### src/rtl/cpu_pkg.sv
// Shared CPU datapath definitions: immediate-extension mode encodings.
package cpu_pkg;

   typedef enum logic [1:0] {
      MODE_ZERO  = 2'd0,
      MODE_SIGN  = 2'd1,
      MODE_BR    = 2'd2,
      MODE_UPPER = 2'd3
   } imm_mode_e;

endpackage

### src/rtl/imm_ext_core.sv
// Combinational immediate extender: zero/sign extend, branch offset, load-upper.
// Also used by the decode-stage hazard logic, so it must stay free of state.
module imm_ext_core
   import cpu_pkg::*;
#(
   parameter int IN_W  = 16,
   parameter int OUT_W = 32,
   parameter int SHIFT = 2
) (
   input  logic [IN_W-1:0]  i_imm,
   input  logic [1:0]       i_mode,
   output logic [OUT_W-1:0] o_data,
   output logic             o_ovf
);

   localparam int EXT_W = OUT_W + SHIFT;

   logic [OUT_W-1:0] w_zero;
   logic [OUT_W-1:0] w_sign;
   logic [OUT_W-1:0] w_upper;
   logic [EXT_W-1:0] w_br;
   logic             w_br_ovf;

   assign w_zero  = OUT_W'(i_imm);
   assign w_sign  = OUT_W'($signed(i_imm));
   assign w_upper = w_zero << (OUT_W - IN_W);
   assign w_br    = EXT_W'($signed(i_imm)) << SHIFT;

   // Overflow: the bits shifted out must all match the retained sign bit.
   generate
      if (SHIFT > 0) begin : g_ovf
         assign w_br_ovf = (w_br[EXT_W-1 -: SHIFT] != {SHIFT{w_br[OUT_W-1]}});
      end else begin : g_no_ovf
         assign w_br_ovf = 1'b0;
      end
   endgenerate

   always_comb begin
      o_data = w_zero;
      o_ovf  = 1'b0;
      case (imm_mode_e'(i_mode))
         MODE_ZERO:  o_data = w_zero;
         MODE_SIGN:  o_data = w_sign;
         MODE_BR: begin
            o_data = w_br[OUT_W-1:0];
            o_ovf  = w_br_ovf;
         end
         MODE_UPPER: o_data = w_upper;
         default:    o_data = w_zero;
      endcase
   end

endmodule

### src/rtl/imm_ext_pipe.sv
// Registered immediate extender with valid/ready handshake, one-entry skid
// buffer for full throughput under backpressure, and an output transfer counter.
module imm_ext_pipe
   import cpu_pkg::*;
#(
   parameter int IN_W  = 16,
   parameter int OUT_W = 32,
   parameter int SHIFT = 2,
   parameter int CNT_W = 8
) (
   input  logic             clk,
   input  logic             rst,
   input  logic             in_valid,
   output logic             in_ready,
   input  logic [IN_W-1:0]  in_imm,
   input  logic [1:0]       in_mode,
   output logic             out_valid,
   input  logic             out_ready,
   output logic [OUT_W-1:0] out_data,
   output logic             out_ovf,
   output logic [CNT_W-1:0] xfer_cnt
);

   logic [OUT_W-1:0] w_core_data;
   logic             w_core_ovf;
   logic             w_in_xfer;
   logic             w_out_xfer;
   logic             w_out_load;

   logic             r_in_ready;
   logic             r_out_valid;
   logic [OUT_W-1:0] r_out_data;
   logic             r_out_ovf;
   logic             r_skid_valid;
   logic [OUT_W-1:0] r_skid_data;
   logic             r_skid_ovf;
   logic [CNT_W-1:0] r_cnt;
   logic             r_skid_valid_next;

   imm_ext_core #(
      .IN_W  (IN_W),
      .OUT_W (OUT_W),
      .SHIFT (SHIFT)
   ) u_core (
      .i_imm  (in_imm),
      .i_mode (in_mode),
      .o_data (w_core_data),
      .o_ovf  (w_core_ovf)
   );

   assign in_ready   = r_in_ready & ~rst;
   assign w_in_xfer  = in_valid & in_ready;
   assign w_out_xfer = r_out_valid & out_ready;
   // Output register may take a new word when empty or draining this cycle.
   assign w_out_load = ~r_out_valid | out_ready;

   always_comb begin
      r_skid_valid_next = r_skid_valid;
      if (w_out_load)
         r_skid_valid_next = 1'b0;
      else if (w_in_xfer)
         r_skid_valid_next = 1'b1;
   end

   always_ff @(posedge clk) begin
      if (rst) begin
         r_in_ready   <= 1'b1;
         r_out_valid  <= 1'b0;
         r_out_data   <= '0;
         r_out_ovf    <= 1'b0;
         r_skid_valid <= 1'b0;
         r_skid_data  <= '0;
         r_skid_ovf   <= 1'b0;
         r_cnt        <= '0;
      end else begin
         if (w_out_xfer)
            r_cnt <= r_cnt + 1'b1;

         if (w_out_load) begin
            if (r_skid_valid) begin
               r_out_valid <= 1'b1;
               r_out_data  <= r_skid_data;
               r_out_ovf   <= r_skid_ovf;
            end else if (w_in_xfer) begin
               r_out_valid <= 1'b1;
               r_out_data  <= w_core_data;
               r_out_ovf   <= w_core_ovf;
            end else begin
               r_out_valid <= 1'b0;
            end
         end else if (w_in_xfer) begin
            r_skid_data <= w_core_data;
            r_skid_ovf  <= w_core_ovf;
         end

         r_skid_valid <= r_skid_valid_next;
         r_in_ready   <= ~r_skid_valid_next;
      end
   end

   assign out_valid = r_out_valid;
   assign out_data  = r_out_data;
   assign out_ovf   = r_out_ovf;
   assign xfer_cnt  = r_cnt;

endmodule
### config.mk
export PLATFORM = ihp-sg13g2
export DESIGN_NAME = imm_ext_pipe
export DESIGN_NICKNAME = d
export VERILOG_FILES = /design/src/rtl/cpu_pkg.sv /design/src/rtl/imm_ext_core.sv /design/src/rtl/imm_ext_pipe.sv
export SDC_FILE = /design/constraint.sdc
export NUM_CORES = 1
export LEC_CHECK = 0
export ABC_CLOCK_PERIOD_IN_PS = 1050
export BUFFER_PORTS_ARGS = -buffer_cell sg13g2_buf_2
export CORE_AREA = 20 20 146 149
export CTS_CLUSTER_SIZE = 8
export DETAILED_ROUTE_END_ITERATION = 12
export DIE_AREA = 0 0 166 169
export GPL_TIMING_DRIVEN = 0
export PLACE_DENSITY = 0.67
export REMOVE_ABC_BUFFERS = 1
export SLEW_MARGIN = 10
export SYNTH_ARGS = -nofsm -noshare
export SYNTH_HDL_FRONTEND = slang
export SYNTH_SLANG_ARGS = --single-unit
### constraint.sdc
create_clock -name clk -period 1.05 [get_ports clk]
set_input_delay 0.105 -clock clk [delete_from_list [all_inputs] [get_ports clk]]
set_output_delay 0.105 -clock clk [all_outputs]
set_load 0.02 [all_outputs]
### ihp-sg13g2_excerpts/config.mk
# Excerpt of ihp-sg13g2/config.mk
# A value set with ?= is a default, which the design's own settings replace.
export DONT_USE_CELLS += \
sg13g2_lgcp_1 \
sg13g2_sighold \
sg13g2_slgcp_1 \
sg13g2_dfrbp_2
export CORE_MARGIN ?= 17.5
export PLACE_DENSITY ?= 0.65
export MIN_ROUTING_LAYER    ?= Metal2
export MAX_ROUTING_LAYER    ?= Metal5
### ihp-sg13g2_excerpts/tech.lef
# Excerpt of ihp-sg13g2/lef/sg13g2_tech.lef
LAYER Metal2
  TYPE ROUTING ;
  DIRECTION VERTICAL ;
  PITCH 0.48 ;
  WIDTH 0.20 ;
END Metal2
LAYER Metal3
  TYPE ROUTING ;
  DIRECTION HORIZONTAL ;
  PITCH 0.42 ;
  WIDTH 0.20 ;
END Metal3
LAYER Metal4
  TYPE ROUTING ;
  DIRECTION VERTICAL ;
  PITCH 0.48 ;
  WIDTH 0.20 ;
END Metal4
LAYER Metal5
  TYPE ROUTING ;
  DIRECTION HORIZONTAL ;
  PITCH 0.42 ;
  WIDTH 0.20 ;
END Metal5
# Excerpt of ihp-sg13g2/lef/sg13g2_stdcell.lef
SITE CoreSite
  CLASS CORE ;
  SIZE 0.48 BY 3.78 ;
END CoreSite
### ihp-sg13g2_excerpts/setRC.tcl
# Excerpt of ihp-sg13g2/setRC.tcl
# kohm/um and pF/um, for estimates until the routed wires are extracted.
set_layer_rc -layer Metal2 -resistance 2.53519E-03 -capacitance 1.69121E-04
set_layer_rc -layer Metal3 -resistance 1.54329E-03 -capacitance 1.82832E-04
set_layer_rc -layer Metal4 -resistance 6.31424E-04 -capacitance 1.66454E-04
set_layer_rc -layer Metal5 -resistance 6.84051E-04 -capacitance 8.57431E-05
set_wire_rc -signal -resistance 2.07259E-03 -capacitance 1.73072E-04
set_wire_rc -clock -resistance 2.48603E-03 -capacitance 1.44812E-04
### ihp-sg13g2_excerpts/cells.lib
/* An excerpt, not the whole library; the values are those that the flow read. It holds, for a
   selection of cell families, the type with the most total area after synthesis (run 1). It also
   covers part of the worst setup path after layout (run 1). Delay tables are given for some arcs of
   that path. Where several tables fit an arc's edges, the slowest sets its delay; tables that set
   no delay on this path are left out. Further tables are examples, with their first few index
   points only. Other cells, attributes and tables are omitted. */
/* ihp-sg13g2/lib/sg13g2_stdcell_typ_1p20V_25C.lib */
library (sg13g2_stdcell_typ_1p20V_25C) {
  delay_model : table_lookup;
  capacitive_load_unit (1,pf);
  leakage_power_unit : "1pW";
  time_unit : "1ns";
  voltage_unit : "1V";
  nom_temperature : 25;
  nom_voltage : 1.2;
  operating_conditions (sg13g2_stdcell_typ_1p20V_25C) {
    process : 1;
    temperature : 25;
    voltage : 1.2;
  }
  power_lut_template (POWER_7x7ds1) {
    variable_1 : input_transition_time;
    variable_2 : total_output_net_capacitance;
  }
  lu_table_template (TIMING_DELAY_7x7ds1) {
    variable_1 : input_net_transition;
    variable_2 : total_output_net_capacitance;
  }
  power_lut_template (passive_POWER_7x1ds1) {
    variable_1 : input_transition_time;
  }
  cell (sg13g2_a21o_1) {
    area : 12.7008;
    pin (X) {
      direction : "output";
      function : "((A1*A2)+B1)";
      timing () {
        related_pin : "A1";
        timing_sense : positive_unate;
        timing_type : combinational;
        when : "!B1";
        cell_fall (TIMING_DELAY_7x7ds1) {
          index_1 ("0.0186, 0.0966, 0.174, 0.3294, 0.6408, 1.263, 2.5074");
          index_2 ("0.001, 0.0234, 0.039, 0.0648, 0.108, 0.18, 0.3");
          values ( \
            "0.0920313, 0.15567, 0.191379, 0.249237, 0.345431, 0.50541, 0.771917", \
            "0.121914, 0.18623, 0.222115, 0.27992, 0.376049, 0.536137, 0.802504", \
            "0.142003, 0.208081, 0.244239, 0.302252, 0.39852, 0.558587, 0.824769", \
            "0.171254, 0.24099, 0.277612, 0.336056, 0.432499, 0.592608, 0.85904", \
            "0.209216, 0.28636, 0.324124, 0.382978, 0.479533, 0.63979, 0.906487", \
            "0.254496, 0.345753, 0.386177, 0.447115, 0.543385, 0.703412, 0.970003", \
            "0.310362, 0.422948, 0.468375, 0.53322, 0.633791, 0.795325, 1.06228" \
          );
        }
      }
    }
    pin (A1) {
      direction : "input";
      capacitance : 0.00271758;
    }
    pin (A2) {
      direction : "input";
      capacitance : 0.00280734;
    }
    pin (B1) {
      direction : "input";
      capacitance : 0.00263163;
    }
  }
  cell (sg13g2_a221oi_1) {
    area : 14.5152;
    cell_leakage_power : 157.856;
    pin (Y) {
      direction : "output";
      function : "!((A1*A2)+(B1*B2)+C1)";
    }
    pin (A1) {
      direction : "input";
      capacitance : 0.00296655;
    }
    pin (A2) {
      direction : "input";
      capacitance : 0.00300247;
    }
    pin (B1) {
      direction : "input";
      capacitance : 0.00292453;
    }
    pin (B2) {
      direction : "input";
      capacitance : 0.00302059;
    }
    pin (C1) {
      direction : "input";
      capacitance : 0.0028559;
    }
  }
  cell (sg13g2_buf_1) {
    area : 7.2576;
    pin (X) {
      direction : "output";
      function : "A";
      timing () {
        related_pin : "A";
        timing_sense : positive_unate;
        timing_type : combinational;
        cell_fall (TIMING_DELAY_7x7ds1) {
          index_1 ("0.0186, 0.0966, 0.174, 0.3294, 0.6408, 1.263, 2.5074");
          index_2 ("0.001, 0.0234, 0.039, 0.0648, 0.108, 0.18, 0.3");
          values ( \
            "0.0526983, 0.107891, 0.142774, 0.200168, 0.296146, 0.455843, 0.722237", \
            "0.0854813, 0.142136, 0.177085, 0.234525, 0.330515, 0.491617, 0.756459", \
            "0.105421, 0.163464, 0.198522, 0.256115, 0.352066, 0.511884, 0.778005", \
            "0.132725, 0.194589, 0.229552, 0.287209, 0.383192, 0.54323, 0.809102", \
            "0.16867, 0.237272, 0.27227, 0.32979, 0.425438, 0.585066, 0.851331", \
            "0.212305, 0.292907, 0.329177, 0.387075, 0.482603, 0.641712, 0.908017", \
            "0.262584, 0.362418, 0.402889, 0.463657, 0.559591, 0.719389, 0.985341" \
          );
        }
      }
    }
    pin (A) {
      direction : "input";
      capacitance : 0.00226339;
    }
  }
  cell (sg13g2_dfrbpq_1) {
    area : 48.9888;
    cell_leakage_power : 510.516;
    pin (Q) {
      direction : "output";
      function : "IQ";
    }
    pin (CLK) {
      direction : "input";
      capacitance : 0.00276968;
      internal_power () {
        rise_power (passive_POWER_7x1ds1) {
          index_1 ("0.0186, 0.0966, 0.174");
          values ( \
            "0.0110468, 0.0106605, 0.0106869" \
          );
        }
      }
    }
    pin (D) {
      direction : "input";
      capacitance : 0.00141962;
    }
    pin (RESET_B) {
      direction : "input";
      capacitance : 0.00508666;
    }
    ff (IQ,IQN) {
      clear : "RESET_B'";
      clocked_on : "CLK";
      next_state : "D";
    }
  }
  cell (sg13g2_nand2_1) {
    area : 7.2576;
    cell_leakage_power : 81.2456;
    pin (Y) {
      direction : "output";
      function : "!(A*B)";
    }
    pin (A) {
      direction : "input";
      capacitance : 0.00288593;
    }
    pin (B) {
      direction : "input";
      capacitance : 0.00297812;
    }
  }
  cell (sg13g2_nor2_1) {
    area : 7.2576;
    cell_leakage_power : 82.9235;
    pin (Y) {
      direction : "output";
      function : "!(A+B)";
    }
    pin (A) {
      direction : "input";
      capacitance : 0.00304068;
    }
    pin (B) {
      direction : "input";
      capacitance : 0.00291906;
    }
  }
  cell (sg13g2_o21ai_1) {
    area : 9.072;
    cell_leakage_power : 126.64;
    pin (Y) {
      direction : "output";
      function : "!((A1+A2)*B1)";
      timing () {
        related_pin : "B1";
        timing_sense : negative_unate;
        timing_type : combinational;
        when : "(!A1 * A2)";
        cell_rise (TIMING_DELAY_7x7ds1) {
          index_1 ("0.0186, 0.0966, 0.174, 0.3294, 0.6408, 1.263, 2.5074");
          index_2 ("0.001, 0.0234, 0.039, 0.0648, 0.108, 0.18, 0.3");
          values ( \
            "0.0262113, 0.103863, 0.156151, 0.242507, 0.386914, 0.627693, 1.0289", \
            "0.049992, 0.147256, 0.200681, 0.287231, 0.43188, 0.672791, 1.0747", \
            "0.0625123, 0.18345, 0.241251, 0.329751, 0.474512, 0.715363, 1.11694", \
            "0.0802571, 0.241576, 0.311932, 0.411152, 0.56194, 0.803997, 1.20556", \
            "0.103777, 0.328262, 0.421662, 0.547293, 0.722422, 0.979961, 1.38616", \
            "0.13537, 0.446501, 0.576663, 0.744918, 0.972709, 1.28196, 1.72688", \
            "0.176977, 0.604649, 0.788552, 1.02673, 1.33513, 1.7471, 2.29607" \
          );
        }
      }
      internal_power () {
        related_pin : "B1";
        rise_power (POWER_7x7ds1) {
          index_1 ("0.0186, 0.0966");
          index_2 ("0.001, 0.0234, 0.039");
          values ( \
            "0.00172614, 0.00224959, 0.00224182", \
            "0.00156982, 0.00200902, 0.00204874" \
          );
        }
      }
    }
    pin (A1) {
      direction : "input";
      capacitance : 0.00337155;
    }
    pin (A2) {
      direction : "input";
      capacitance : 0.0033406;
    }
    pin (B1) {
      direction : "input";
      capacitance : 0.00320963;
    }
  }
}
======== Yosys cells after proc, flatten, opt, wreduce, memory -nomap -nowiden ========
Cells that the tools add are included.
cells by class
  add/subtract/negate cells ............... 1
  bitwise logic cells ..................... 8
  equal/unequal tests ..................... 3
  reductions and logical operators ........ 4
  multiplexer cells ....................... 9
operator list
  cell                   number
  $pmux W32 S4           1
  $mux W32               2
  $add A8 B1 Y8 const B  1
  $mux W1                6
  $eq A2 B2 Y1 const B   2
  $not A1 Y1             4
  $reduce_and A2 Y1      2
  $and A1 B1 Y1          3
  $eq A2 B1 Y1 const B   1
  $logic_not A2 Y1       1
  $reduce_bool A2 Y1     1
  $or A1 B1 Y1           1
storage, ports and cells
  output and inout port bits .............. 43
  register bits after elaboration ......... 76

======== Logic depth before layout (Yosys ltp) ========
Gate-level depths: netlist (run 1).
  depth in word-level cells ............... 6
  gate-level depth with buffers ........... 7
  depth with buffers taken out ............ 4

======== Hierarchy ========
Synthesis (run 1) repeated with hierarchy kept, for this count alone.
second synthesis, totals
  cells, all modules ...................... 453
  area, all modules ....................... 7,667.2 um2
modules (own cells, without submodules)
  module        seq. area each (um2)  instances  cells each  area each (um2)
  imm_ext_pipe  3,772.1               1          376         6,972.7
  imm_ext_core  0.0                   1          77          694.4

======== Worst setup path after synthesis (run 1) ========
OpenSTA, ideal clock, no wires.
  path kind ............................... reg2reg
  from .................................... register r_out_valid, in the netlist out_valid
  to ...................................... register r_out_data[14], in the netlist out_data[14]
  stages on the path, launching flop included .. 7
  path slack .............................. 0.046 ns
  path buffers ............................ 2
  setup time .............................. 0.128 ns
  clock period less this slack ............ 1.004 ns
  data arrival time ....................... 0.876 ns
  cell sequence ........................... dfrbpq_1 -> nand2b_1 -> buf_2 -> a21oi_2 -> buf_1 -> nand2_1 -> o21ai_1
on the way
  longest elaborated chain between the ends .. 3
RTL lines
  element                      line                source
  from (decl)                  imm_ext_pipe.sv:31  logic r_out_valid;
  from (signal assigned)       imm_ext_pipe.sv:68  r_out_valid <= 1'b0;
  from (signal assigned)       imm_ext_pipe.sv:81  r_out_valid <= 1'b1;
  from (signal assigned)       imm_ext_pipe.sv:85  r_out_valid <= 1'b1;
  $not A1 Y1                   imm_ext_pipe.sv:55  assign w_out_load = ~r_out_valid | out_ready;
  $or A1 B1 Y1                 imm_ext_pipe.sv:55
  $reduce_and A2 Y1 (no line)  n/a
  to (signal assigned)         imm_ext_pipe.sv:82  r_out_data <= r_skid_data;
  to (signal assigned)         imm_ext_pipe.sv:86  r_out_data <= w_core_data;
  to (decl)                    imm_ext_pipe.sv:32  logic [OUT_W-1:0] r_out_data;
No other way between the ends.
A chain may end at the register's enable or synchronous reset.

======== Final worst setup path (run 1) ========
  from .................................... register r_in_ready
  to ...................................... register r_out_data[18], in the netlist out_data[18]
on the way
  longest elaborated chain between the ends .. 4
RTL lines
  element                       line                source
  from (decl)                   imm_ext_pipe.sv:30  logic r_in_ready;
  from (signal assigned)        imm_ext_pipe.sv:97  r_in_ready <= ~r_skid_valid_next;
  $and A1 B1 Y1                 imm_ext_pipe.sv:51  assign in_ready = r_in_ready & ~rst;
  $and A1 B1 Y1                 imm_ext_pipe.sv:52  assign w_in_xfer = in_valid & in_ready;
  $reduce_bool A2 Y1 (no line)  n/a
  $reduce_and A2 Y1 (no line)   n/a
No other way between the ends.

======== Use of the excerpt's cells after synthesis (run 1) ========
cells by type
  library cell                   number  area (um2)
  dfrbpq_1                       75      3,674.2
  o21ai_1                        60      544.3
  nand2_1                        69      500.8
  nor2_1                         54      391.9
  a221oi_1                       14      203.2
  a21o_1                         15      190.5
  buf_1                          24      174.2
  types not in the excerpt (21)  140     1,400.7
  total                          451     7,079.8

======== Cell delays on the worst setup path of the routed design (run 1) ========
With extracted wires. A load is pins plus wire; the timer also models wire resistance, so a delay can differ from the table's value at that load.
start of the path
  path kind ............................... reg2reg
  launch clock arrival .................... 0.3317 ns
arc by arc
  library cell  timing arc  edge in and out  wire delay to the input (ns)  input slew (ns)  fanout  output load (pF)  cell delay (ns)
  dfrbpq_2      CLK to Q    rise to fall     0.0000                        0.0343           3       0.0197            0.1996
  buf_1         A to X      fall to fall     0.0004                        0.0429           2       0.0079            0.0799
  buf_1         A to X      fall to fall     0.0001                        0.0339           1       0.0070            0.0740
  a21o_1        A1 to X     fall to fall     0.0001                        0.0312           1       0.0088            0.1190
  a21oi_2       A2 to Y     fall to rise     0.0001                        0.0430           1       0.0117            0.0914
  buf_8         A to X      rise to rise     0.0002                        0.0795           4       0.0391            0.1002
  buf_2         A to X      rise to rise     0.0003                        0.0341           7       0.0376            0.1193
  nand2_1       B to Y      rise to fall     0.0004                        0.0854           1       0.0050            0.0746
  o21ai_1       B1 to Y     fall to rise     0.0000                        0.0457           1       0.0034            0.0435
at the end point
  data arrival time ....................... 1.2349 ns
  required time ........................... 1.2529 ns
  path slack .............................. 0.0180 ns

==> results of run 1 <==
==> kinds of logic (layout without fill, tap and decap cells) <==
logic type / count (synthesis) / in the layout
AOI/OAI and AO/OA: 113 / 113
buffers and inverters: 43 / 161
muxes: 5 / 5
xor gates and xnor gates: 8 / 8
DFF: 75 / 75
and+or+nand+nor: 205 / 205
other: 2 / 76
==> routing by layer <==
metal	share of wire, %	global-route usage, %
Metal2	54	19.7
Metal3	42	11.2
Metal4	3.2	0.0326
Metal5	0	0
==> flip-flops by register name (all words and copies together), names as in the netlist <==
register      flops
r_skid_valid      1
r_skid_data      32
r_in_ready        1
out_valid         1
out_data         32
xfer_cnt          8
==> cell usage after synthesis (2+ instances only) <==
cell / count
dfrbpq_1: 75
nand2_1: 69
o21ai_1: 60
nor2_1: 54
nor3_1: 32
buf_1: 24
a21oi_1: 22
nor2b_1: 20
nand2b_1: 19
a21o_1: 15
a221oi_1: 14
buf_2: 13
xor2_1: 7
mux2_1: 5
buf_4: 3
inv_1: 3
nand3_1: 3
and3_1: 2
nand3b_1: 2
==> critical path, cell delays in order (launching register included) <==
cell and delay [ps]:
dfrbpq_2 200, buf_1 80, buf_1 70, a21o_1 120, a21oi_2 90, buf_8 100, buf_2 120, nand2_1 70
o21ai_1 40
==> what timing repair did <==
item                                    in CTS  in global routing
pin swaps                                    0                  5
setup buffers                                7                 12
endpoints found under the setup margin      63                 58
resized for setup                           40                 21
endpoints found under the hold margin        0                  2
hold buffers                                 0                  1
==> through the flow <==
stage / setup TNS, ps / utilization [%] / power [mW]
global route: -531 / 57.9 / 6.81
detailed placement: -33480 / 52.7 / 4.62
CTS: 0 / 56.5 / 6.59
finish: 0 / 57.9 / 6.60
floorplan: -19500 / - / 4.36
global placement: -66790 / 50.1 / 4.57
==> area by class of cell <==
| cell class | count | area share, % |
|---|---|---|
| clock buffer | 17 | 4.32 |
| tie | 76 | 6.08 |
| multi-input combinational | 331 | 33.7 |
| inverter | 3 | 0.180 |
| timing repair buffer | 136 | 14.9 |
| clock inverter | 5 | 0.300 |
| sequential | 75 | 40.5 |
==> power groups by stage <==
stage / clock network (mW) / registers, mW / logic, mW
4_1_cts: 1.98 / 4.03 / 0.580
6_report: 1.95 / 4.03 / 0.616
3_5_place_dp: 0 / 4.07 / 0.552
5_1_grt: 2.09 / 4.04 / 0.685
2_1_floorplan: 0 / 4.11 / 0.248
3_3_place_gp: 0 / 4.07 / 0.501
==> how the worst max path moves through the flow <==
stage | start | end | slack (ps)
2_1_floorplan | r_skid_valid$_SDFF_PP0_ | out_data[0]$_SDFFE_PP0P_ | -390
3_3_place_gp | rst | r_skid_data[0]$_SDFFE_PP0P_ | -1190
6_report | r_in_ready$_SDFF_PP1_ | out_data[18]$_SDFFE_PP0P_ | 20
5_1_grt | r_in_ready$_SDFF_PP1_ | out_data[20]$_SDFFE_PP0P_ | -50
3_5_place_dp | rst | r_skid_data[4]$_SDFFE_PP0P_ | -650
4_1_cts | r_skid_valid$_SDFF_PP0_ | out_data[23]$_SDFFE_PP0P_ | 10
==> results by group, run 1 <==
Timing
  – Max-fanout violation count: 1
  – Post-layout min period: 1030 ps
  – Setup-failing EPs final: 0
  – Post-route clock period utilization: 98.3%
  – Unrepaired setup endpoints after global routing: true
  – Setup WS post-layout: 18.0 ps
  – Hold violation count in the final report: 0
  – Final Max Slew Viols: 0
  – F_max: 969 MHz
  – Slew at the pin closest to its max-slew limit: between 150 and 200 ps
  – Slew headroom: 92.3%
  – Hold_ws: between 20 and 30 ps
  – Clock tree skew after final layout: 3.31 ps

Critical path
  – Data required, critical path: between 1000 and 1500 ps
  – Maximum fanout along the worst path: 7
  – Worst EP arrival: 1230 ps
  – Register-to-Register Setup Slack: 20 ps
  – Reg2reg path depth: 8
  – Worst reg2reg endpoint: out_data[18]$_SDFFE_PP0P_
  – Path type of the worst setup path: reg -> reg
  – Worst reg2reg startpoint: r_in_ready$_SDFF_PP1_
  – Kind of start point of the critical path: flip-flop
  – Critical Path End Type: flip-flop

Detailed routing
  – Number of remaining DRC errors: 0
  – Metal4 wire len: 493 µm
  – Count of antenna-violating nets left after detailed routing: 0
  – Total routed wire length on the Metal2 layer: around 8400 µm
  – Metal3 layer wire length in the routed design: 6540 µm
  – Total number of vias: 3631
  – Iteration-0 DRC Markers: about 180
  – First-pass iteration count of the detailed router: 4
  – Drt total wl: approximately 15000 µm
  – Routed WL per cell: 24.0 µm
  – Drt via density: 5.65

Die
  – IO Pins: 65
  – Die outline height: 169 µm
  – Core Footprint: 15700 µm²
  – Die X-Extent: 166 µm
  – Number of tap instances: 0
  – Starting density of the core: 45.1%
  – Site row count: 33
  – Die footprint: 28100 µm²

Final layout
  – Synth-to-Final Area Change: 28.2%
  – Most used cells in the layout excluding fill and tap cells: 75 x tiehi, 74 x buf_2, 72 x dfrbpq_1
  – Share of layout cells above drive strength 1: about a fifth
  – Final Non-Filler Cells: 643
  – Final standard cell area without fillers: between 9000 and 10000 µm²
  – Count of fill cells added during filler insertion: 873
  – Most common cell after layout, fill and taps aside: tiehi
  – Antenna cell count: 0
  – Net count reported at finish: 662
  – Area taken by multi-input logic gates: about 3100 µm²
  – Area taken by flip-flops and latches: 3680 µm²

Worst hold path
  – Hold Path Sink: r_skid_data[3]$_SDFFE_PP0P_
  – Origin of the worst min-delay path: rst
  – WHS Path Cells: 3
  – Class of the worst hold path: in -> reg

Run
  – MaxCap Viol Count: 0

Clock network
  – Clock Tree Root: buf_4
  – Clock insertion delay at the later pin of the skew report: about 330 ps
  – Number of buffers created by CTS: 17
  – TritonCTS clock tree: built
  – Maximum level of the CTS H-tree: 4
  – Clock slew at reported path FFs: 30 ps
  – Bufs on Longest Clock Path: 2
  – Sink count of the clock tree: 75

Global routing
  – Wire length of the first global-routing pass: 23900 µm
  – Largest net degree at the start of global routing: 17
  – Via count of the first global-routing pass: between 3000 and 4000
  – Initial antenna violation count: 0
  – Gr usage total: 7.46%
  – Total grt overflow: 0

Power
  – Register share of total power: 61.1%
  – Clock power frac: 29.5%
  – Maximum resistive drop on vdd: a little under 10000 µV
  – Net switching power of the design: 1.19 mW
  – Sw Ratio: around 18%
  – Power Density: 727 nW/µm²
  – Internal power of the cells: 5.41 mW
  – Combinational group share of total power: 9.3%
  – Leakage power of the design: 460 nW

Synth
  – Primary FF master, synth: dfrbpq_1
  – Synthesized-area fraction occupied by xor and xnor cells: 1.64%
  – Mux share of post-synthesis cell area: roughly 1.3%
  – Post-synthesis area per instance: 15.7 µm²
  – Count of state elements after synthesis: 75
  – Total of warnings raised by yosys: 1
  – Number of cells produced by synthesis: 451
  – Most area-consuming cells after synthesis: dfrbpq_1 52%, o21ai_1 7.7%, nand2_1 7.1%, nor2_1 5.5%, nor3_1 4.1%
  – Post-synthesis simple-gate area fraction: around a quarter
  – Cell taking the most area after synthesis: dfrbpq_1
  – Library cells used by synthesis: 28
  – Sequential share of the synthesized area: 51.9%
  – Area share of the largest cell type after synthesis: 51.9%
  – Main combinational cell family by area after synthesis: simple AND/OR/NAND/NOR gates
  – Area fraction in compound gates after synthesis: approximately 16%
  – Post-synthesis instance area: just over 7000 µm²

Placement
  – Placed cell count: just over 600
  – Worst-case setup slack after placement: -647 ps
  – Port bufs: 63
  – Instance area after placement: between 8000 and 9000 µm²
  – Routability congestion estimate from global placement: between 0.4 and 0.5
  – Half-perimeter wire length after detailed placement: 11500 µm

Outcome
  – Failing checks: max-fanout violations
  – Result of the run: finished with violations
No activity file was read; power rests on OpenSTA's default activity.
==> run 2, diff against run 1 <==
--- a/config.mk
+++ b/config.mk
@@ -6,13 +6,11 @@
 export NUM_CORES = 1
 export LEC_CHECK = 0
 export ABC_CLOCK_PERIOD_IN_PS = 1050
-export BUFFER_PORTS_ARGS = -buffer_cell sg13g2_buf_2
 export CORE_AREA = 20 20 146 149
-export CTS_CLUSTER_SIZE = 8
 export DETAILED_ROUTE_END_ITERATION = 12
 export DIE_AREA = 0 0 166 169
+export DONT_BUFFER_PORTS = 1
 export GPL_TIMING_DRIVEN = 0
-export PLACE_DENSITY = 0.67
 export REMOVE_ABC_BUFFERS = 1
 export SLEW_MARGIN = 10
 export SYNTH_ARGS = -nofsm -noshare
==> constraint.sdc (replaced) <==
create_clock -name clk -period 1.05 [get_ports clk]
set_input_delay 0.105 -clock clk [delete_from_list [all_inputs] [get_ports clk]]
set_output_delay 0.105 -clock clk [all_outputs]
set_load 0.005 [all_outputs]
==> run 2 against run 1 <==
  * The flow still finishes with violations (max-fanout violations)
  * Final cell count decreased by 8.9%
  * Sequential power about the same
  * Clock power about the same
  * Sequential cell count unchanged
  * Clock skew increased by 4.2 ps
  * Non-clock buffer count decreased by 57
  * Combinational power decreased by 19%
  * Routed wire length increased by 0.24%
  * Fmax decreased by 1.3%
  * Global-route usage decreased by 0.21 points
  * First-iteration DRC count increased by 21%
  * Critical endpoint is now out_data[0]$_SDFFE_PP0P_
==> results by group, run 2 (synthesized netlist as in run 1, its figures left out) <==
Global routing
  – Initial antenna violation count: 0 (unchanged)
  – Layer with the highest usage: Metal2
  – Gr usage total: 7.25% (-0.21 points)
  – Largest net degree at the start of global routing: 53 (+36)
  – Fraction of Metal2 tracks used by global routing: 18.9% (-0.86 points)
  – Wire length of the first global-routing pass: 23100 µm (-3.2%)
  – Metal3 routing resource usage after global routing: 11.1% (-0.073 points)
  – Via count of the first global-routing pass: 3415 (-8.0%)
  – Total grt overflow: 0 (unchanged)
  – Metal4 Track Usage GR: 0% (-0.033 points)

Detailed routing
  – Total number of vias: 3502 (-3.6%)
  – Count of antenna-violating nets left after detailed routing: 0 (unchanged)
  – Drt total wl: 15500 µm (+0.24%)
  – Routed WL per cell: 26.4 µm (+10%)
  – Drt via density: 5.98 (+5.8%)
  – Number of remaining DRC errors: 0 (unchanged)
  – Iteration-0 DRC Markers: 221 (+21%)
  – First-pass iteration count of the detailed router: 4 (unchanged)

Final layout
  – Most used cells in the layout excluding fill and tap cells: 75 x tiehi, 72 x dfrbpq_1, 68 x nand2_1
  – Net count reported at finish: 605 (-8.6%)
  – Fraction of the core area covered by cells at the end of the flow: 56.2% (-1.7 points)
  – Count of fill cells added during filler insertion: 847 (-3.0%)
  – Antenna cell count: 0 (unchanged)
  – Synth-to-Final Area Change: 24.6%
  – Most common cell after layout, fill and taps aside: tiehi
  – Share of layout cells above drive strength 1: 10.1% (-8.9 points)

Worst hold path
  – Class of the worst hold path: in -> reg

Timing
  – Hold violation count in the final report: 0 (unchanged)
  – Sum of negative setup slack: 0 ps (unchanged)
  – Max-fanout violation count: 3 (+2)
  – Slew headroom: 88.5% (-3.8 points)
  – Unrepaired setup endpoints after global routing: true
  – Setup-failing EPs final: 0 (unchanged)
  – Post-route clock period utilization: 99.6% (+1.3 points)
  – Clock tree skew after final layout: 7.51 ps (+4.20 ps)
  – F_max: 956 MHz (-1.3%)
  – Slew at the pin closest to its max-slew limit: 288 ps (+95.2 ps)
  – Post-layout min period: 1050 ps (+13.9 ps)
  – Final Max Slew Viols: 0 (unchanged)

Clock network
  – TritonCTS clock tree: built
  – Clock slew at reported path FFs: 40 ps (about the same)
  – Number of buffers created by CTS: 17 (unchanged)
  – Maximum level of the CTS H-tree: 4 (unchanged)
  – Clock insertion delay at the later pin of the skew report: 340 ps (about the same)
  – Bufs on Longest Clock Path: 2 (unchanged)
  – Sink count of the clock tree: 75 (unchanged)
  – Clock Tree Root: buf_4

Power
  – Power Density: 737 nW/µm² (+1.4%)
  – Leakage power of the design: 481 nW (+4.7%)
  – Maximum resistive drop on vdd: 10700 µV (+9.0%)
  – Final total power: 6.50 mW (-1.5%)

Die
  – Die X-Extent: 166 µm (unchanged)
  – Number of tap instances: 0 (unchanged)
  – Core Footprint: 15700 µm² (unchanged)
  – IO Pins: 65 (unchanged)
  – Die outline height: 169 µm (unchanged)
  – Starting density of the core: 45.1% (unchanged)
  – Site row count: 33 (unchanged)
  – Die footprint: 28100 µm² (unchanged)

Placement
  – Half-perimeter wire length after detailed placement: 10300 µm (-10%)
  – Port bufs: 0 (-100%)
  – Routability congestion estimate from global placement: 0.499 (+0.91%)

Critical path
  – Path type of the worst setup path: reg -> reg
  – Kind of start point of the critical path: flip-flop
  – Critical Path End Type: flip-flop
  – Data required, critical path: 1270 ps (+20 ps)
  – Maximum fanout along the worst path: 4 (-3)
  – Worst EP arrival: 1270 ps (+40 ps)

Run
  – MaxCap Viol Count: 0 (unchanged)

Outcome
  – Failing checks: max-fanout violations
  – Result of the run: finished with violations
[run 2: report_power, final]
part / internal, mW / switching, mW
combinational: 0.227 / 0.272
clock: 1.16 / 0.788
sequential: 4.00 / 0.0493
total: 5.39 / 1.11
[run 2: final timing paths]
check	from	endpoint	slack (ps)	depth (start not counted)
worst min register to register	r_skid_data[0]$_SDFFE_PP0P_	r_skid_data[0]$_SDFFE_PP0P_	300	2
worst min-delay path	in_mode[1]	r_skid_data[1]$_SDFFE_PP0P_	0.2	3
worst max-delay path	r_in_ready$_SDFF_PP1_	out_data[0]$_SDFFE_PP0P_	4	6
worst max register to register	r_in_ready$_SDFF_PP1_	out_data[0]$_SDFFE_PP0P_	4	6
[run 2: critical path, stage by stage, from the launching register on]
cell      delay (ps)
dfrbpq_2         200
nand3b_1         160
buf_1            120
buf_8             80
a21oi_2          110
mux2_1           190
nor2b_1           70
[run 2: area by class of cell]
type	count	area (µm²)	area share [%]
tie	76	552	6.26
inverter	3	18.1	0.206
clock buffer	17	392	4.44
multi-input combinational	331	3080	34.9
sequential	75	3680	41.7
clock inverter	5	27.2	0.309
timing repair buffer	79	1070	12.2
[run 2: stage by stage]
step / hold slack (ps) / cell area, µm² / setup WS, ps / instances
2_1_floorplan: 158 / 7280 / -389 / 485
4_1_cts: -174 / 8340 / 2.04 / 563
5_1_grt: 1.04 / 8820 / -86.1 / 586
3_5_place_dp: 183 / 7540 / -399 / 521
3_3_place_gp: 181 / 7280 / -937 / 485
6_report: 0.218 / 8820 / 4.06 / 586
[run 2: repair_timing]
| item | in CTS | in global routing |
|---|---|---|
| setup buffers | 10 | 14 |
| pin swaps | 2 | 8 |
| setup endpoints to repair | 66 | 65 |
| hold buffers | 12 | 7 |
| cloned | 0 | 0 |
| endpoints found under the hold margin | 61 | 44 |
| resized for setup | 33 | 35 |
[run 2: per-layer routing]
metal	share of wire [%]	up-vias	wire length (µm)
Metal1	-	1777	-
Metal2	53	1605	8140
Metal3	42	112	6500
Metal4	5.1	8	786
Metal5	0.24	-	37
==> run 3, diff against run 2 <==
--- a/config.mk
+++ b/config.mk
@@ -5,10 +5,11 @@
 export SDC_FILE = /design/constraint.sdc
 export NUM_CORES = 1
 export LEC_CHECK = 0
+export ABC_AREA = 1
 export ABC_CLOCK_PERIOD_IN_PS = 1050
-export CORE_AREA = 20 20 146 149
+export CORE_AREA = 20 20 144 147
 export DETAILED_ROUTE_END_ITERATION = 12
-export DIE_AREA = 0 0 166 169
+export DIE_AREA = 0 0 164 167
 export DONT_BUFFER_PORTS = 1
 export GPL_TIMING_DRIVEN = 0
 export REMOVE_ABC_BUFFERS = 1
==> run 3 against run 2 <==
  * The run ends with max-fanout violations, negative setup slack unresolved
  * Clock power barely moved
  * Hold slack improved by 15 ps
  * Synthesized cell count down 0.89%
  * Fmax decreased by 5.6%
  * Global-route usage grew 0.29 points
  * Clock skew fell by 4.5 ps
  * Highest routed layer is now Metal4
  * Sequential share of layout area fell by 1.6 points
  * Critical path depth rose by 4
  * Cell area rose by 3.9%
  * Via count shrank 1.5%
==> results by group, run 3 <==
Synth
  – Total of warnings raised by yosys: 1 (unchanged)
  – Library cells used by synthesis: 24 (-14%)
  – Count of state elements after synthesis: 75 (unchanged)
  – Number of cells produced by synthesis: 447 (-0.89%)
  – Most area-consuming cells after synthesis: dfrbpq_1 54%, o21ai_1 10%, a21oi_1 9.6%, nand2_1 4.4%, inv_1 4.3%
  – Post-synthesis area per instance: 15.4 µm² (-2.2%)
  – Most frequent cell after synthesis: o21ai_1
  – Post-synthesis instance area: 6870 µm² (-3.0%)
  – Sequential share of the synthesized area: 53.5% (+1.6 points)
  – Area share of the largest cell type after synthesis: 53.5% (+1.6 points)
  – Cell taking the most area after synthesis: dfrbpq_1
  – Primary FF master, synth: dfrbpq_1
  – Top post-synthesis cells by count: 79 x o21ai_1, 75 x dfrbpq_1, 73 x a21oi_1

Critical path
  – Maximum fanout along the worst path: 7 (+3)
  – Worst reg2reg startpoint: r_in_ready$_SDFF_PP1_
  – Cell type group with the largest total delay on the critical path: buffers and inverters
  – Data required, critical path: 1260 ps (about the same)
  – Register-to-Register Setup Slack: -60 ps (-60 ps)
  – Maximum cell stage delay along the critical path: 180 ps (-20 ps)
  – Critical Path End: out_data[16]$_SDFFE_PP0P_
  – Kind of start point of the critical path: flip-flop
  – Worst reg2reg endpoint: out_data[16]$_SDFFE_PP0P_
  – Total number of cells along the worst setup path: 10 (+4)
  – Critical Path End Type: flip-flop
  – Reg2reg path depth: 10 (+4)
  – Worst EP arrival: 1320 ps (+50 ps)
  – Sequence of cells on the critical path: nand3_1 > nand2_2 > inv_2 > nor2_2 > buf_8 > inv_8 > buf_16 > buf_1 > a21oi_2 > a21oi_2
  – Combined buffer and inverter count along the critical path: 5 (+3)
  – Path type of the worst setup path: reg -> reg
  – Timing startpoint of the critical path: r_in_ready$_SDFF_PP1_
  – Most common cell type on the critical path: a21oi_2
  – Critical Path Slowest Stage Cell: dfrbpq_1

Clock network
  – Bufs on Longest Clock Path: 2 (unchanged)
  – Sink count of the clock tree: 75 (unchanged)
  – Maximum level of the CTS H-tree: 4 (unchanged)
  – Clock insertion delay at the later pin of the skew report: 330 ps (about the same)
  – Number of buffers created by CTS: 17 (unchanged)
  – TritonCTS clock tree: built
  – Clock Tree Root: buf_4
  – Clock slew at reported path FFs: 30 ps (about the same)

Final layout
  – Most common cell after layout, fill and taps aside: o21ai_1
  – Share of layout cells above drive strength 1: 18.1% (+8.0 points)
  – Synth-to-Final Area Change: 33.4%
  – Area taken by flip-flops and latches: 3680 µm² (about the same)
  – Net count reported at finish: 628 (+3.8%)
  – Most used cells in the layout excluding fill and tap cells: 79 x o21ai_1, 75 x tiehi, 73 x dfrbpq_1
  – Area taken by multi-input logic gates: 2680 µm² (-13%)
  – Count of fill cells added during filler insertion: 777 (-8.3%)
  – Antenna cell count: 0 (unchanged)
  – Final Non-Filler Cells: 609 (+3.9%)

Detailed routing
  – Count of antenna-violating nets left after detailed routing: 0 (unchanged)
  – Total routed wire length on the Metal2 layer: 8260 µm (+1.5%)
  – Iteration-0 DRC Markers: 231 (+4.5%)
  – Number of remaining DRC errors: 0 (unchanged)
  – Metal4 wire len: 670 µm (-15%)
  – Drt total wl: 15300 µm (-1.1%)
  – Metal3 layer wire length in the routed design: 6370 µm (-2.0%)
  – Drt via density: 5.66 (-5.2%)
  – Routed WL per cell: 25.1 µm (-4.8%)
  – Total number of vias: 3449 (-1.5%)
  – First-pass iteration count of the detailed router: 4 (unchanged)

Die
  – IO Pins: 65 (unchanged)
  – Die footprint: 27400 µm² (-2.4%)
  – Starting density of the core: 45.8% (+0.70 points)
  – Die outline height: 167 µm (-1.2%)
  – Number of tap instances: 0 (unchanged)
  – Core Footprint: 15000 µm² (-4.5%)
  – Die X-Extent: 164 µm (-1.2%)
  – Site row count: 32 (-3.0%)

Power
  – Clock power frac: 29.7% (-0.3 points)
  – Final total power: 6.52 mW (+0.37%)
  – Sw Ratio: 17.3% (+0.28 points)
  – Internal power of the cells: 5.39 mW (about the same)
  – Net switching power of the design: 1.13 mW (+2.0%)
  – Maximum resistive drop on vdd: 17700 µV (+65%)
  – Leakage power of the design: 430 nW (-11%)
  – Power Density: 712 nW/µm² (-3.4%)
  – Combinational group share of total power: 8.1% (+0.4 points)
  – Register share of total power: 62.2% (about the same)

Global routing
  – Largest net degree at the start of global routing: 17 (-68%)
  – Total grt overflow: 0 (unchanged)
  – Initial antenna violation count: 0 (unchanged)
  – Via count of the first global-routing pass: 3549 (+3.9%)
  – Gr usage total: 7.54% (+0.29 points)
  – Wire length of the first global-routing pass: 23500 µm (+1.7%)

Timing
  – Slew at the pin closest to its max-slew limit: 191 ps (-96.9 ps)
  – Final Max Slew Viols: 0 (unchanged)
  – Max-fanout violation count: 1 (-2)
  – Setup WS post-layout: -58.3 ps (-62.4 ps)
  – Unrepaired setup endpoints after global routing: true
  – Post-layout min period: 1110 ps (+62.4 ps)
  – Hold violation count in the final report: 0 (unchanged)
  – F_max: 902 MHz (-5.6%)
  – Post-route clock period utilization: 106% (+5.9 points)
  – Slew headroom: 92.4% (+3.9 points)
  – Setup-failing EPs final: 31 (+31)
  – Clock tree skew after final layout: 3.00 ps (-4.52 ps)

Placement
  – Half-perimeter wire length after detailed placement: 10700 µm (+4.4%)
  – Routability congestion estimate from global placement: 0.488 (-2.2%)
  – Placed cell count: 539 (+3.5%)
  – Port bufs: 0 (unchanged)

Worst hold path
  – Class of the worst hold path: in -> reg

Outcome
  – Failing checks: max-fanout violations, negative setup slack
  – Result of the run: finished with violations

Run
  – MaxCap Viol Count: 0 (unchanged)
==> run 3: kinds of logic after synthesis <==
group | Yosys count | synth area share (%)
AOI/OAI and AO/OA | 166 | 22.3
buffers and inverters | 90 | 9.73
DFF | 75 | 53.5
other | 2 | 0.211
and+or+nand+nor | 114 | 14.2
==> run 3: metal layers <==
metal / vias to the layer above / share of wire, % / global-route usage, %
Metal5: - / 0 / 0
Metal2: 1559 / 54 / 19.4
Metal3: 100 / 42 / 11.4
Metal1: 1790 / - / -
Metal4: 0 / 4.4 / 0.162
==> run 3: metrics by stage <==
stage | cell area [µm²] | hold slack [ps] | util [%] | setup slack (ps) | setup TNS [ps]
floorplan | 7070 | 158 | - | -1060 | -45580
global placement | 7070 | 166 | 47.2 | -2190 | -97810
detailed placement | 7430 | 166 | 49.6 | -1020 | -38080
CTS | 8670 | 0.515 | 57.9 | -81.1 | -1770
global route | 9160 | 1.99 | 61.1 | -135 | -4480
finish | 9160 | 14.8 | 61.1 | -58.3 | -1100
==> run 3: cell type report <==
type                    instances  share of cell area [%]
flip-flops and latches         75                    40.2
repair buffers                 98                    16.1
clock buffers                  17                    4.28
multi-input cells             280                    29.2
tie cells                      76                    6.02
inverters                      58                    3.90
clock inverters                 5                   0.297
==> run 3: power by group through the flow <==
| stage | Clock (mW) | Sequential [mW] | Combinational, mW |
|---|---|---|---|
| finish | 1.94 | 4.06 | 0.529 |
| global placement | 0 | 4.10 | 0.302 |
| CTS | 1.98 | 4.06 | 0.466 |
| detailed placement | 0 | 4.10 | 0.340 |
| floorplan | 0 | 4.07 | 0.240 |
| global route | 2.10 | 4.07 | 0.587 |
==> run 3: repair_timing <==
action                                  4_1_cts  5_1_grt
setup buffers                                19       17
endpoints found under the setup margin       67       64
hold buffers                                 17        0
pin swaps                                     9       25
endpoints found under the hold margin        34        0
gates resized for setup                      76       52
==> run 3: worst min path at each step <==
stage                     startpoint                           end  slack, ps  cells past startpoint
after floorplan                  rst        out_valid$_SDFFE_PP0P_        160                      1
after global placement           rst        out_valid$_SDFFE_PP0P_        170                      1
after detailed placement         rst        out_valid$_SDFFE_PP0P_        170                      1
after CTS                  in_imm[7]  r_skid_data[23]$_SDFFE_PP0P_        0.5                      4
after global routing       in_imm[7]   r_skid_data[7]$_SDFFE_PP0P_          2                      2
final                      in_imm[7]   r_skid_data[7]$_SDFFE_PP0P_         10                      2
